### config.mk
export PLATFORM = asap7
export DESIGN_NAME = pipe_hazard_ctrl
export DESIGN_NICKNAME = d
export VERILOG_FILES = /design/src/rtl/pipe_hazard_ctrl.sv
export SDC_FILE = /design/constraint.sdc
export NUM_CORES = 1
export LEC_CHECK = 0
export ABC_AREA = 0
export BUFFER_PORTS_ARGS = -buffer_cell BUFx2_ASAP7_75t_R
export CAP_MARGIN = 0
export CELL_PAD_IN_SITES_DETAIL_PLACEMENT = 1
export CELL_PAD_IN_SITES_GLOBAL_PLACEMENT = 2
export CORE_ASPECT_RATIO = 0.7
export CORE_MARGIN = 2
export CORE_UTILIZATION = 24
export CORNER = TC
export CTS_BUF_LIST = BUFx8_ASAP7_75t_R
export DETAILED_ROUTE_END_ITERATION = 12
export PLACE_DENSITY = 0.76
export SETUP_SLACK_MARGIN = 15.0
export SYNTH_ARGS = -nofsm -noshare
export SYNTH_HDL_FRONTEND = slang
export SYNTH_SLANG_ARGS = --single-unit
### constraint.sdc
# times in ps, capacitances in fF
create_clock -name clk -period 370 [get_ports clk]
set_clock_uncertainty 15 [all_clocks]
set_input_delay 37 -clock clk [delete_from_list [all_inputs] [get_ports clk]]
set_output_delay 37 -clock clk [all_outputs]
set_load 3 [all_outputs]
### src/rtl/pipe_hazard_ctrl.sv
// Pipeline hazard controller for the 5-stage core.
// Detects load-use hazards and EX redirects, drives stall/flush/bubble,
// runs the debug RUN/HALT/STEP machine and counts load-use stall cycles.
module pipe_hazard_ctrl #(
  parameter int REG_W = 5,
  parameter int CNT_W = 16
) (
  input  logic             clk,
  input  logic             rst,
  input  logic [REG_W-1:0] id_rs,
  input  logic [REG_W-1:0] id_rt,
  input  logic             id_uses_rt,
  input  logic             ex_memread,
  input  logic [REG_W-1:0] ex_rt,
  input  logic             ex_redirect,
  input  logic [31:0]      pc,
  input  logic             bp_en,
  input  logic [31:0]      bp_addr,
  input  logic             dbg_halt,
  input  logic             dbg_step,
  input  logic             dbg_resume,
  output logic             stall,
  output logic             clean_n,
  output logic             id_ex_bubble,
  output logic             breakpoint,
  output logic             halted,
  output logic [CNT_W-1:0] stall_cycles
);

  typedef enum logic [1:0] {
    S_RUN  = 2'd0,
    S_HALT = 2'd1,
    S_STEP = 2'd2
  } state_t;

  state_t           state_q, state_d;
  logic             rearm_q, rearm_d;
  logic [CNT_W-1:0] cnt_q, cnt_d;

  logic lu;
  logic bp_hit;
  logic frozen;
  logic cnt_en;

  // Saturating increment: the counter sticks at all-ones.
  function automatic logic [CNT_W-1:0] sat_inc(input logic [CNT_W-1:0] v);
    return (&v) ? v : v + CNT_W'(1);
  endfunction

  // Zero-latency hazard terms; register 0 never produces a hazard.
  always_comb begin
    lu     = ex_memread && (ex_rt != '0) &&
             ((ex_rt == id_rs) || (id_uses_rt && (ex_rt == id_rt)));
    // Match is masked for the first RUN cycle after a resume.
    bp_hit = bp_en && (pc == bp_addr) && !rearm_q;
    frozen = (state_q == S_HALT);
    cnt_en = !frozen && !ex_redirect && lu;
  end

  // Debug FSM next state and breakpoint re-arm flag.
  always_comb begin
    state_d = state_q;
    rearm_d = 1'b0;
    case (state_q)
      S_RUN: begin
        if (dbg_halt || bp_hit) state_d = S_HALT;
      end
      S_HALT: begin
        if (dbg_step) begin
          state_d = S_STEP;
        end else if (dbg_resume) begin
          state_d = S_RUN;
          rearm_d = 1'b1;
        end
      end
      S_STEP: begin
        state_d = S_HALT;
      end
      default: begin
        state_d = S_RUN;
      end
    endcase
  end

  // Pipeline control outputs: frozen forces everything inactive, else redirect beats load-use.
  always_comb begin
    stall        = 1'b0;
    clean_n      = 1'b1;
    id_ex_bubble = 1'b0;
    if (!frozen) begin
      if (ex_redirect) begin
        clean_n      = 1'b0;
        id_ex_bubble = 1'b1;
      end else if (lu) begin
        stall        = 1'b1;
        id_ex_bubble = 1'b1;
      end
    end
    breakpoint   = frozen;
    halted       = (state_q != S_RUN);
    stall_cycles = cnt_q;
  end

  // Stall counter next value.
  always_comb begin
    cnt_d = cnt_q;
    if (cnt_en) cnt_d = sat_inc(cnt_q);
  end

  // State, re-arm flag and counter registers.
  always_ff @(posedge clk or posedge rst) begin
    if (rst) begin
      state_q <= S_RUN;
      rearm_q <= 1'b0;
      cnt_q   <= '0;
    end else begin
      state_q <= state_d;
      rearm_q <= rearm_d;
      cnt_q   <= cnt_d;
    end
  end

endmodule

* Word level (Yosys, flattened, before mapping) *
Cells that the tools add are included.

word-level totals
  bits in read-only memories = 0
  RAM bits = 0
  register bits after elaboration = 19
  memories kept = 0
  bits in latches = 0
  output and inout port bits = 21

cells by class
  $lt $le $gt $ge = 0
  bitwise gates (word level) = 1
  reduce and logical (&&, ||, !) cells = 18
  multiplexer cells = 14
  add/sub/neg operators = 1
  shift operators = 0
  equality and inequality tests = 7
  div/mod/pow operators = 0
  multiply operators = 0

operators by type and width
  cell                     count
  $eq A32 B32 Y1           1
  $add A16 B1 Y16 const B  1
  $reduce_and A16 Y1       1
  $eq A5 B5 Y1             2
  $mux W1                  10
  $logic_and A1 B1 Y1      7
  $mux W2                  3
  $pmux W2 S3              1
  $reduce_bool A5 Y1       1
  $reduce_and A2 Y1        2
  $logic_not A1 Y1         3
  $ne A3 B3 Y1 const B     1
  $eq A2 B1 Y1 const B     1
  $eq A2 B2 Y1 const B     1
  $logic_not A2 Y1         1
  $logic_or A1 B1 Y1       2
  $ne A2 B2 Y1 const B     1
  $reduce_bool A2 Y1       1
  $not A1 Y1               1

* Depth between registers and ports, before layout *
Gate-level depths: netlist of run 1.

  word-level depth = 7
  depth in mapped cells = 7
  mapped depth without buffers = 6

* Worst setup path after synthesis of run 1 *
Ideal clock, no wire load.

  kind = flip-flop to flip-flop
  start point = register cnt_q[1], in the netlist stall_cycles[1]
  end point = register cnt_q[6], in the netlist stall_cycles[6]
  cell stages (with the launch flop) = 8
  period minus slack after synthesis = 364.5 ps
  arrival = 321.0 ps
  path slack = 5.5 ps
  path through = DFFASRHQNx1 > OR5x2 > OR5x1 > OA211x2 > NAND2x2 > BUFx6f > OR3x1 > XNOR2x1

on the way
  longest elaborated chain between the ends = 3
  elaborated cells between the ends (all ways) = 4

RTL lines
  element                                                  line  text
  start: declaration                                       38    logic [CNT_W-1:0] cnt_q, cnt_d;
  start signal: assignment                                 119   cnt_q <= cnt_d;
  branches (longest 3 deep; another with $add A16 B1 Y16)  -

Several ways; the timed one is not identified.
A chain may end at the register's enable or synchronous reset.

* Worst setup path in the final report of run 1 *
  start point = register cnt_q[2], in the netlist stall_cycles[2]
  end point = register cnt_q[11], in the netlist stall_cycles[11]

Same word-level chain as after synthesis.

==> results.toml, run 1 <==
[outcome]
outcome = "complete, no violations"

[worst_setup_path]
path_class = "reg2reg"
cp-end-kind = "register"
r2r_cells = 6
critPathArrivalTime_ps = 362
critPathLaunch = "stall_cycles[2]"
worstReg2RegStart = "stall_cycles[2]"
crit_path_start_kind = "register"
timing.rr.end = "stall_cycles[11]"
crit_required_ps = 385
worstPathMaxFanout = 12
rrSetupSlack_ps = 23
crit_path_end = "stall_cycles[11]"

[floorplanning]
initial_core_util_pct = 24.7
rows = 30
dieHeight_um = 12.3
die_w_um = 15.8
core_um2 = 94.9
ios = 109
die_area_um2 = 194

[drt]
wl_per_cell_um = 2.01
drc_errors = 0
vias = 2068
drt_iter0_markers = 55
routed_wl_um = 741
drt-pass1-iter-count = 4
postRouteAntennaNets = 0
viasPerCell = 5.62

[placed_design]
dp_hpwl_um = 678
place.gp.congestion = 0.543
place_area_um2 = 34.1
placedCellCount = 360
io_buffers = 108

[yosys]
synth_ff_type = "DFFASRHQNx1"
syn_inst = 171
yosysTopAreaCell = "DFFASRHQNx1"
yosys_warnings = 1
synth_area_um2 = 23.5
seq_area_frac_synth_pct = 30.7
ys_seq_elements = 19
async_reset_ff_share_pct = 100
synthDistinctLibCells = 32
netlist.area_leader.share_pct = 30.7
syn-mean-instance-area_um2 = 0.137
synthTopCellsByArea = "DFFASRHQNx1 31%, XNOR2x2 22%, INVx1 6.9%"

[timing]
period_share_pct = 93.8
hold_violations = 0
fmax_mhz = 2880
tns_ps = 0
rsz0062_at_grt = "false"
min_period_ps = 347
slew_violations = 0
tightest_slew_ps = 164
max-slew-margin-rel_pct = 48.6
setup_viol = 0

[global_routing]
grt_overflow = 0
use_m3_pct = 6.53
grt.busiest_layer = "M2"
grtUsagem2_pct = 8.43
track_usage_pct = 4.56
grt_pass1_wl_um = 1120
first_global_vias = 2175
grt_start_max_net_pins = 20
use_m4_pct = 5.02

[clock_network]
cts_resized = 0
root_buffer = "BUFx8"
htree_levels = 1
cts_buffer_depth = 2
cts.sinks = 19
cts_tree = "built"
cts_buffers = 3
insertion_delay_ps = 45
clkTransAtPathRegs_ps = 16

[power_and_ir_drop]
max-vdd-ir-drop_v = 0.00125
power_density_nw_per_um2 = 5780
leakagePower_uw = 0.0273

[worst_hold_path]
hold_path_class = "in2reg"

[layout]
nNetsFinal = 397
diodes = 0
layout.cells.non_filler = 368
drive_gt1_share_pct = 56.5
area.growth.synth_to_final_pct = 49.1
finalInstanceArea_um2 = 35.0

[run]
maxCapViolations = 0
-- power breakdown --
part | leakage (uW) | switching, uW | internal, uW
combinational | 0.0234 | 42.9 | 51.2
sequential | 0.00322 | 5.85 | 53.5
clock | 0.000767 | 20.5 | 28.3
total | 0.0273 | 69.2 | 133
-- worst max-delay path: stages (launching register included) --
cell         delay (ps)
DFFASRHQNx1          70
OR5x2                67
OR5x1                53
OA211x2              37
NAND2x2              31
OR5x1                34
XNOR2x2              23
-- cells in the mapped netlist, drive strengths merged, types with 2 or more instances --
library cell  number
AND5               3
AND4               4
AND2               4
DFFASRHQN         19
OR5                4
INV               37
AND3               3
OAI22              2
AO21               3
NOR2               6
OA21               3
OR3                7
AO22               4
AO221              3
XOR2               3
OAI21              5
OR4                8
OR2                2
OA211              3
NAND2              4
XNOR2             38
-- placed cells by master (no fill, tap or decap), drive strengths merged, types with 2 or more instances in the layout --
cell type,synthesis,layout
TIEHI,1,19
NAND2,4,4
AND5,3,3
OAI21,5,5
AO21,3,3
OAI22,2,2
OR5,4,4
XOR2,3,3
AND3,3,3
OR2,2,2
AO221,3,3
AND2,4,4
AND4,4,4
AO22,4,4
OR3,7,7
OR4,8,8
OA21,3,3
BUF,1,119
XNOR2,38,38
OA211,3,3
INV,37,38
DFFASRHQN,19,19
NOR2,6,6
-- state kept, by name (all words and copies together) (netlist names) --
name          flops
stall_cycles     16
rearm_q           1
state_q           2
-- logic make-up after synthesis --
family / after synthesis / share of synthesized area (%)
simple gates: 46 / 19.6
xor+xnor: 41 / 28.4
buf+inv: 38 / 7.52
compound gates: 26 / 13.6
flops: 19 / 30.7
other cells: 1 / 0.186
-- final cells by class --
cell class                      count  area [um^2]
Inverter                           37         1.62
Tap cell                           60         1.75
Clock inverter                      1       0.0583
Tie cell                           19        0.831
Fill cell                         619         59.9
Timing Repair Buffer              116         8.54
Multi-Input combinational cell    113         14.4
Clock buffer                        3        0.525
Sequential cell                    19         7.20
-- per-stage QoR --
step | util, % | setup slack, ps | hold slack (ps) | total power (uW)
global route | 36.9 | 14.5 | 12.9 | 211
detailed placement | 35.9 | 22.0 | 45.0 | 156
floorplan | - | 5.48 | 24.3 | 117
global placement | 35.9 | 25.8 | 45.2 | 155
finish | 36.9 | 22.9 | 13.7 | 202
CTS | 36.7 | 23.1 | 13.4 | 205
-- worst min-delay path by stage --
stage,start,to,cells past startpoint,slack [ps]
2_1_floorplan,dbg_resume,rearm_q,1,24
3_3_place_gp,dbg_resume,rearm_q,2,45
3_5_place_dp,dbg_resume,rearm_q,2,45
4_1_cts,dbg_resume,rearm_q,3,13
5_1_grt,dbg_resume,rearm_q,3,13
6_report,dbg_resume,rearm_q,3,14
-- metal layers --
metal	part of all wire, %	wire [um]
M2	34	251
M6	0	0
M3	34	255
M7	0	0
M4	21	155
M5	11	78
-- what timing repair did --
action                     4_1_cts  5_1_grt
setup endpoints to repair        0        1
hold endpoints to repair         2        0
setup buffers                    0        2
hold buffers                     2        0
(Power assumes the default switching activity.)
==> run 2, diff against run 1 <==
- CORE_ASPECT_RATIO: 0.7 -> unset
==> results.toml, run 2 (synthesized netlist as in run 1, its figures left out) <==
[outcome]
outcome = "complete, no violations"

[drt]
routed_wl_um = 732
drt_iter0_markers = 43
dr_wl_m3_um = 294
viasPerCell = 5.41
postRouteAntennaNets = 0
dr_wl_m4_um = 140
top_layer = "M5"
drc_errors = 0
vias = 2057
wl_per_cell_um = 1.93
wl_m2_um = 211
drt-pass1-iter-count = 4

[power_and_ir_drop]
leakagePower_uw = 0.0274
switching_share_pct = 34.5
p_int_uw = 133
comb_power_share_pct = 46.3
p_seq_share_pct = 29.2
p_switching_uw = 70.2
max-vdd-ir-drop_v = 0.00127
power_density_nw_per_um2 = 5750
power_frac_clock_pct = 24.5

[placed_design]
place_area_um2 = 34.3
dp_hpwl_um = 668
placedCellCount = 371
place.gp.congestion = 0.546
io_buffers = 108

[clock_network]
htree_levels = 1
clkTransAtPathRegs_ps = 16
insertion_delay_ps = 46
cts_resized = 0
cts.sinks = 19
cts_tree = "built"
cts_buffers = 3
cts_buffer_depth = 2
root_buffer = "BUFx8"

[layout]
nNetsFinal = 397
most-common-layout-cells = "110 x BUFx2, 37 x INVx1, 32 x XNOR2x2"
finalInstanceArea_um2 = 35.3
fill_cells = 646
layout.cells.non_filler = 380
drive_gt1_share_pct = 56.5
largest_reg_flops = 16
area.growth.synth_to_final_pct = 50.6
layout_commonest_cell = "BUFx2"
diodes = 0

[global_routing]
grt_start_max_net_pins = 20
grt_pass1_wl_um = 1120
first_global_vias = 2208
track_usage_pct = 4.56
grt_overflow = 0

[floorplanning]
initial_core_util_pct = 24.6
dieHeight_um = 13.9
core_um2 = 95.5
die_w_um = 13.9
ios = 109
rows = 36
die_area_um2 = 193

[worst_hold_path]
hold_path_class = "in2reg"

[timing]
setup_viol = 0
holdWs_ps = 12.7
max-slew-margin-rel_pct = 48.3
hold_violations = 0
min_period_ps = 347
rsz0062_at_grt = "true"
fmax_mhz = 2890
tns_ps = 0
slew_violations = 0
tightest_slew_ps = 165
period_share_pct = 93.7

[worst_setup_path]
crit_required_ps = 385
cp-end-kind = "register"
critPathArrivalTime_ps = 361
crit_path_start_kind = "register"
path_class = "reg2reg"
worstPathMaxFanout = 12

[run]
maxCapViolations = 0
run 2: cell counts in the layout (fill, tap and decap cells not counted):
Identical to the previous run, type by type.
run 2: cell type report:
class	count	area (um^2)	share of cell area, %
Sequential cell	19	7.20	20.4
Inverter	37	1.62	4.58
Tie cell	19	0.831	2.35
Clock buffer	3	0.525	1.49
Timing Repair Buffer	116	8.54	24.2
Multi-Input combinational cell	113	14.4	40.9
Tap cell	72	2.10	5.94
Clock inverter	1	0.0583	0.165
run 2: timing repair:
item,4_1_cts,5_1_grt
setup buffers,0,3
setup endpoints to repair,0,3
hold buffers,2,0
endpoints found under the hold margin,2,0
run 2: stage by stage:
stage	utilization, %	setup WS, ps	total power (uW)
6_report	37.0	23.5	203
5_1_grt	37.0	12.6	212
4_1_cts	36.7	22.1	205
3_5_place_dp	35.9	20.8	155
3_3_place_gp	35.9	25.6	155
2_1_floorplan	-	5.48	117
run 2: worst max-delay path: stages, from the launching register on:
cell,delay (ps)
DFFASRHQNx1,69
OR5x2,67
OR5x1,53
OA211x2,38
NAND2x2,30
OR5x1,34
XNOR2x2,23
run 2: metal layers:
layer | global-route usage, % | vias to the layer above
M6 | 0 | 0
M1 | - | 823
M5 | 3.58 | 0
M2 | 6.71 | 1007
M3 | 7.93 | 163
M7 | 0 | -
M4 | 4.75 | 64
run 2: path summary, 6_finish.rpt:
kind / from / slack, ps / endpoint / cells past startpoint
max in group asynchronous: rst / 295 / stall_cycles[12] / 2
min reg2reg: stall_cycles[15] / 50 / stall_cycles[15] / 1
max reg2reg: stall_cycles[2] / 23 / stall_cycles[11] / 6
max: stall_cycles[2] / 23 / stall_cycles[11] / 6
min: dbg_resume / 13 / rearm_q / 3
min in group asynchronous: rst / 14 / stall_cycles[2] / 2
run 2: power by group through the flow:
stage	sequential [uW]	clock (uW)	combinational, uW
after CTS	59.5	50.3	95.4
final	59.4	49.8	94.1
after global routing	60.0	52.0	99.7
after floorplan	62.3	0	55.1
after global placement	60.6	0	94.4
after detailed placement	60.6	0	94.7
==> run 3, diff against run 2 <==
- SETUP_SLACK_MARGIN: 15.0 -> 30.0
==> results.toml, run 3 (synthesized netlist as in run 1, its figures left out) <==
[outcome]
outcome = "complete, no violations"

[placed_design]
dp_hpwl_um = 672
place.gp.congestion = 0.553
io_buffers = 108

[drt]
vias = 2078
drc_errors = 0
routed_wl_um = 735
drt_iter0_markers = 56
postRouteAntennaNets = 0
viasPerCell = 5.44
wl_per_cell_um = 1.92
drt-pass1-iter-count = 4

[timing]
period_share_pct = 89.3
holdWs_ps = 10.7
max-slew-margin-rel_pct = 47.7
tns_ps = 0
hold_violations = 0
slew_violations = 0
rsz0062_at_grt = "true"
fmax_mhz = 3030
min_period_ps = 330
tightest_slew_ps = 167
setup_viol = 0

[clock_network]
root_buffer = "BUFx8"
clkTransAtPathRegs_ps = 16
cts_buffers = 3
insertion_delay_ps = 45
cts.sinks = 19
cts_buffer_depth = 2
cts_tree = "built"
htree_levels = 1

[floorplanning]
initial_core_util_pct = 24.6
die_area_um2 = 193
die_w_um = 13.9
core_um2 = 95.5
ios = 109
rows = 36
dieHeight_um = 13.9

[worst_setup_path]
crit_path_start_kind = "register"
cp-end-kind = "register"
critPathArrivalTime_ps = 343
crit_required_ps = 382
slowest_delay_ps = 67
path_class = "reg2reg"
critPathSlowestCell = "OR5x2"
path_cells = "OR5x2, OR5x1, OA211x2, NAND2x2, OR3x1, XNOR2x1"
worstPathMaxFanout = 6

[run]
maxCapViolations = 0

[layout]
drive_gt1_share_pct = 56.8
largest_reg_flops = 16
most-common-layout-cells = "110 x BUFx2, 37 x INVx1, 32 x XNOR2x2"
area.growth.synth_to_final_pct = 51.6
nNetsFinal = 399
final_util_pct = 37.2
diodes = 0
layout_commonest_cell = "BUFx2"

[power_and_ir_drop]
total_power_uw = 204
power_density_nw_per_um2 = 5740
max-vdd-ir-drop_v = 0.00120
leakagePower_uw = 0.0277

[worst_hold_path]
hold_path_class = "in2async"

[global_routing]
first_global_vias = 2227
grt_pass1_wl_um = 1100
grt_start_max_net_pins = 20
grt_overflow = 0
track_usage_pct = 4.51
run 3: cell count changes in the layout (fill, tap and decap cells not counted):
cell     previous run  this run
NAND2x2             1         2
BUFx3               6         7
run 3: stage by stage:
| stage | worst slack [ps] | instance area [um^2] | std cells |
|---|---|---|---|
| 2_1_floorplan | 5.48 | 24.2 | 189 |
| 5_1_grt | 29.2 | 35.6 | 382 |
| 4_1_cts | 26.4 | 35.2 | 379 |
| 3_5_place_dp | 22.1 | 34.4 | 372 |
| 3_3_place_gp | 26.4 | 34.4 | 372 |
| 6_report | 39.5 | 35.6 | 382 |
run 3: worst max-delay path: cells and delay by family, from the launching register on:
family,cells,cell delay (ps)
simple gates,4,167
flops,1,65
compound gates,1,42
xor+xnor,1,23
run 3: repair_timing:
item	4_1_cts	5_1_grt
hold endpoints to repair	2	0
gates resized for setup	0	1
setup buffers	1	2
endpoints found under the setup margin	7	12
pin swaps	1	4
cloned	0	1
hold buffers	2	0
run 3: power breakdown:
part | total [uW] | internal, uW | switching, uW
Sequential | 59.2 | 53.5 | 5.69
Clock | 49.1 | 28.3 | 20.8
Combinational | 95.7 | 52.0 | 43.8
run 3: worst paths after layout:
check                            startpoint          endpoint  slack [ps]  depth (start not counted)
setup reg to reg            stall_cycles[4]   stall_cycles[6]          40                          6
min in group clk                 dbg_resume           rearm_q          12                          3
setup / recovery            stall_cycles[4]   stall_cycles[6]          40                          6
hold / removal                          rst   stall_cycles[3]          11                          2
hold reg to reg            stall_cycles[15]  stall_cycles[15]          51                          1
max in group asynchronous               rst   stall_cycles[5]         294                          2
run 3: layer usage:
metal / track usage [%] / wire (um) / up-vias
M1: - / - / 828
M5: 4.05 / 100 / 0
M2: 6.32 / 211 / 1027
M6: 0 / 0 / 0
M3: 7.75 / 289 / 156
M4: 4.69 / 134 / 67
M7: 0 / 0 / -
run 3: layout make-up:
type | count | area, um^2
Clock buffer | 3 | 0.525
Clock inverter | 1 | 0.0583
Fill cell | 635 | 60.0
Inverter | 37 | 1.62
Multi-Input combinational cell | 114 | 14.6
Sequential cell | 19 | 7.20
Tap cell | 72 | 2.10
Tie cell | 19 | 0.831
Timing Repair Buffer | 117 | 8.63
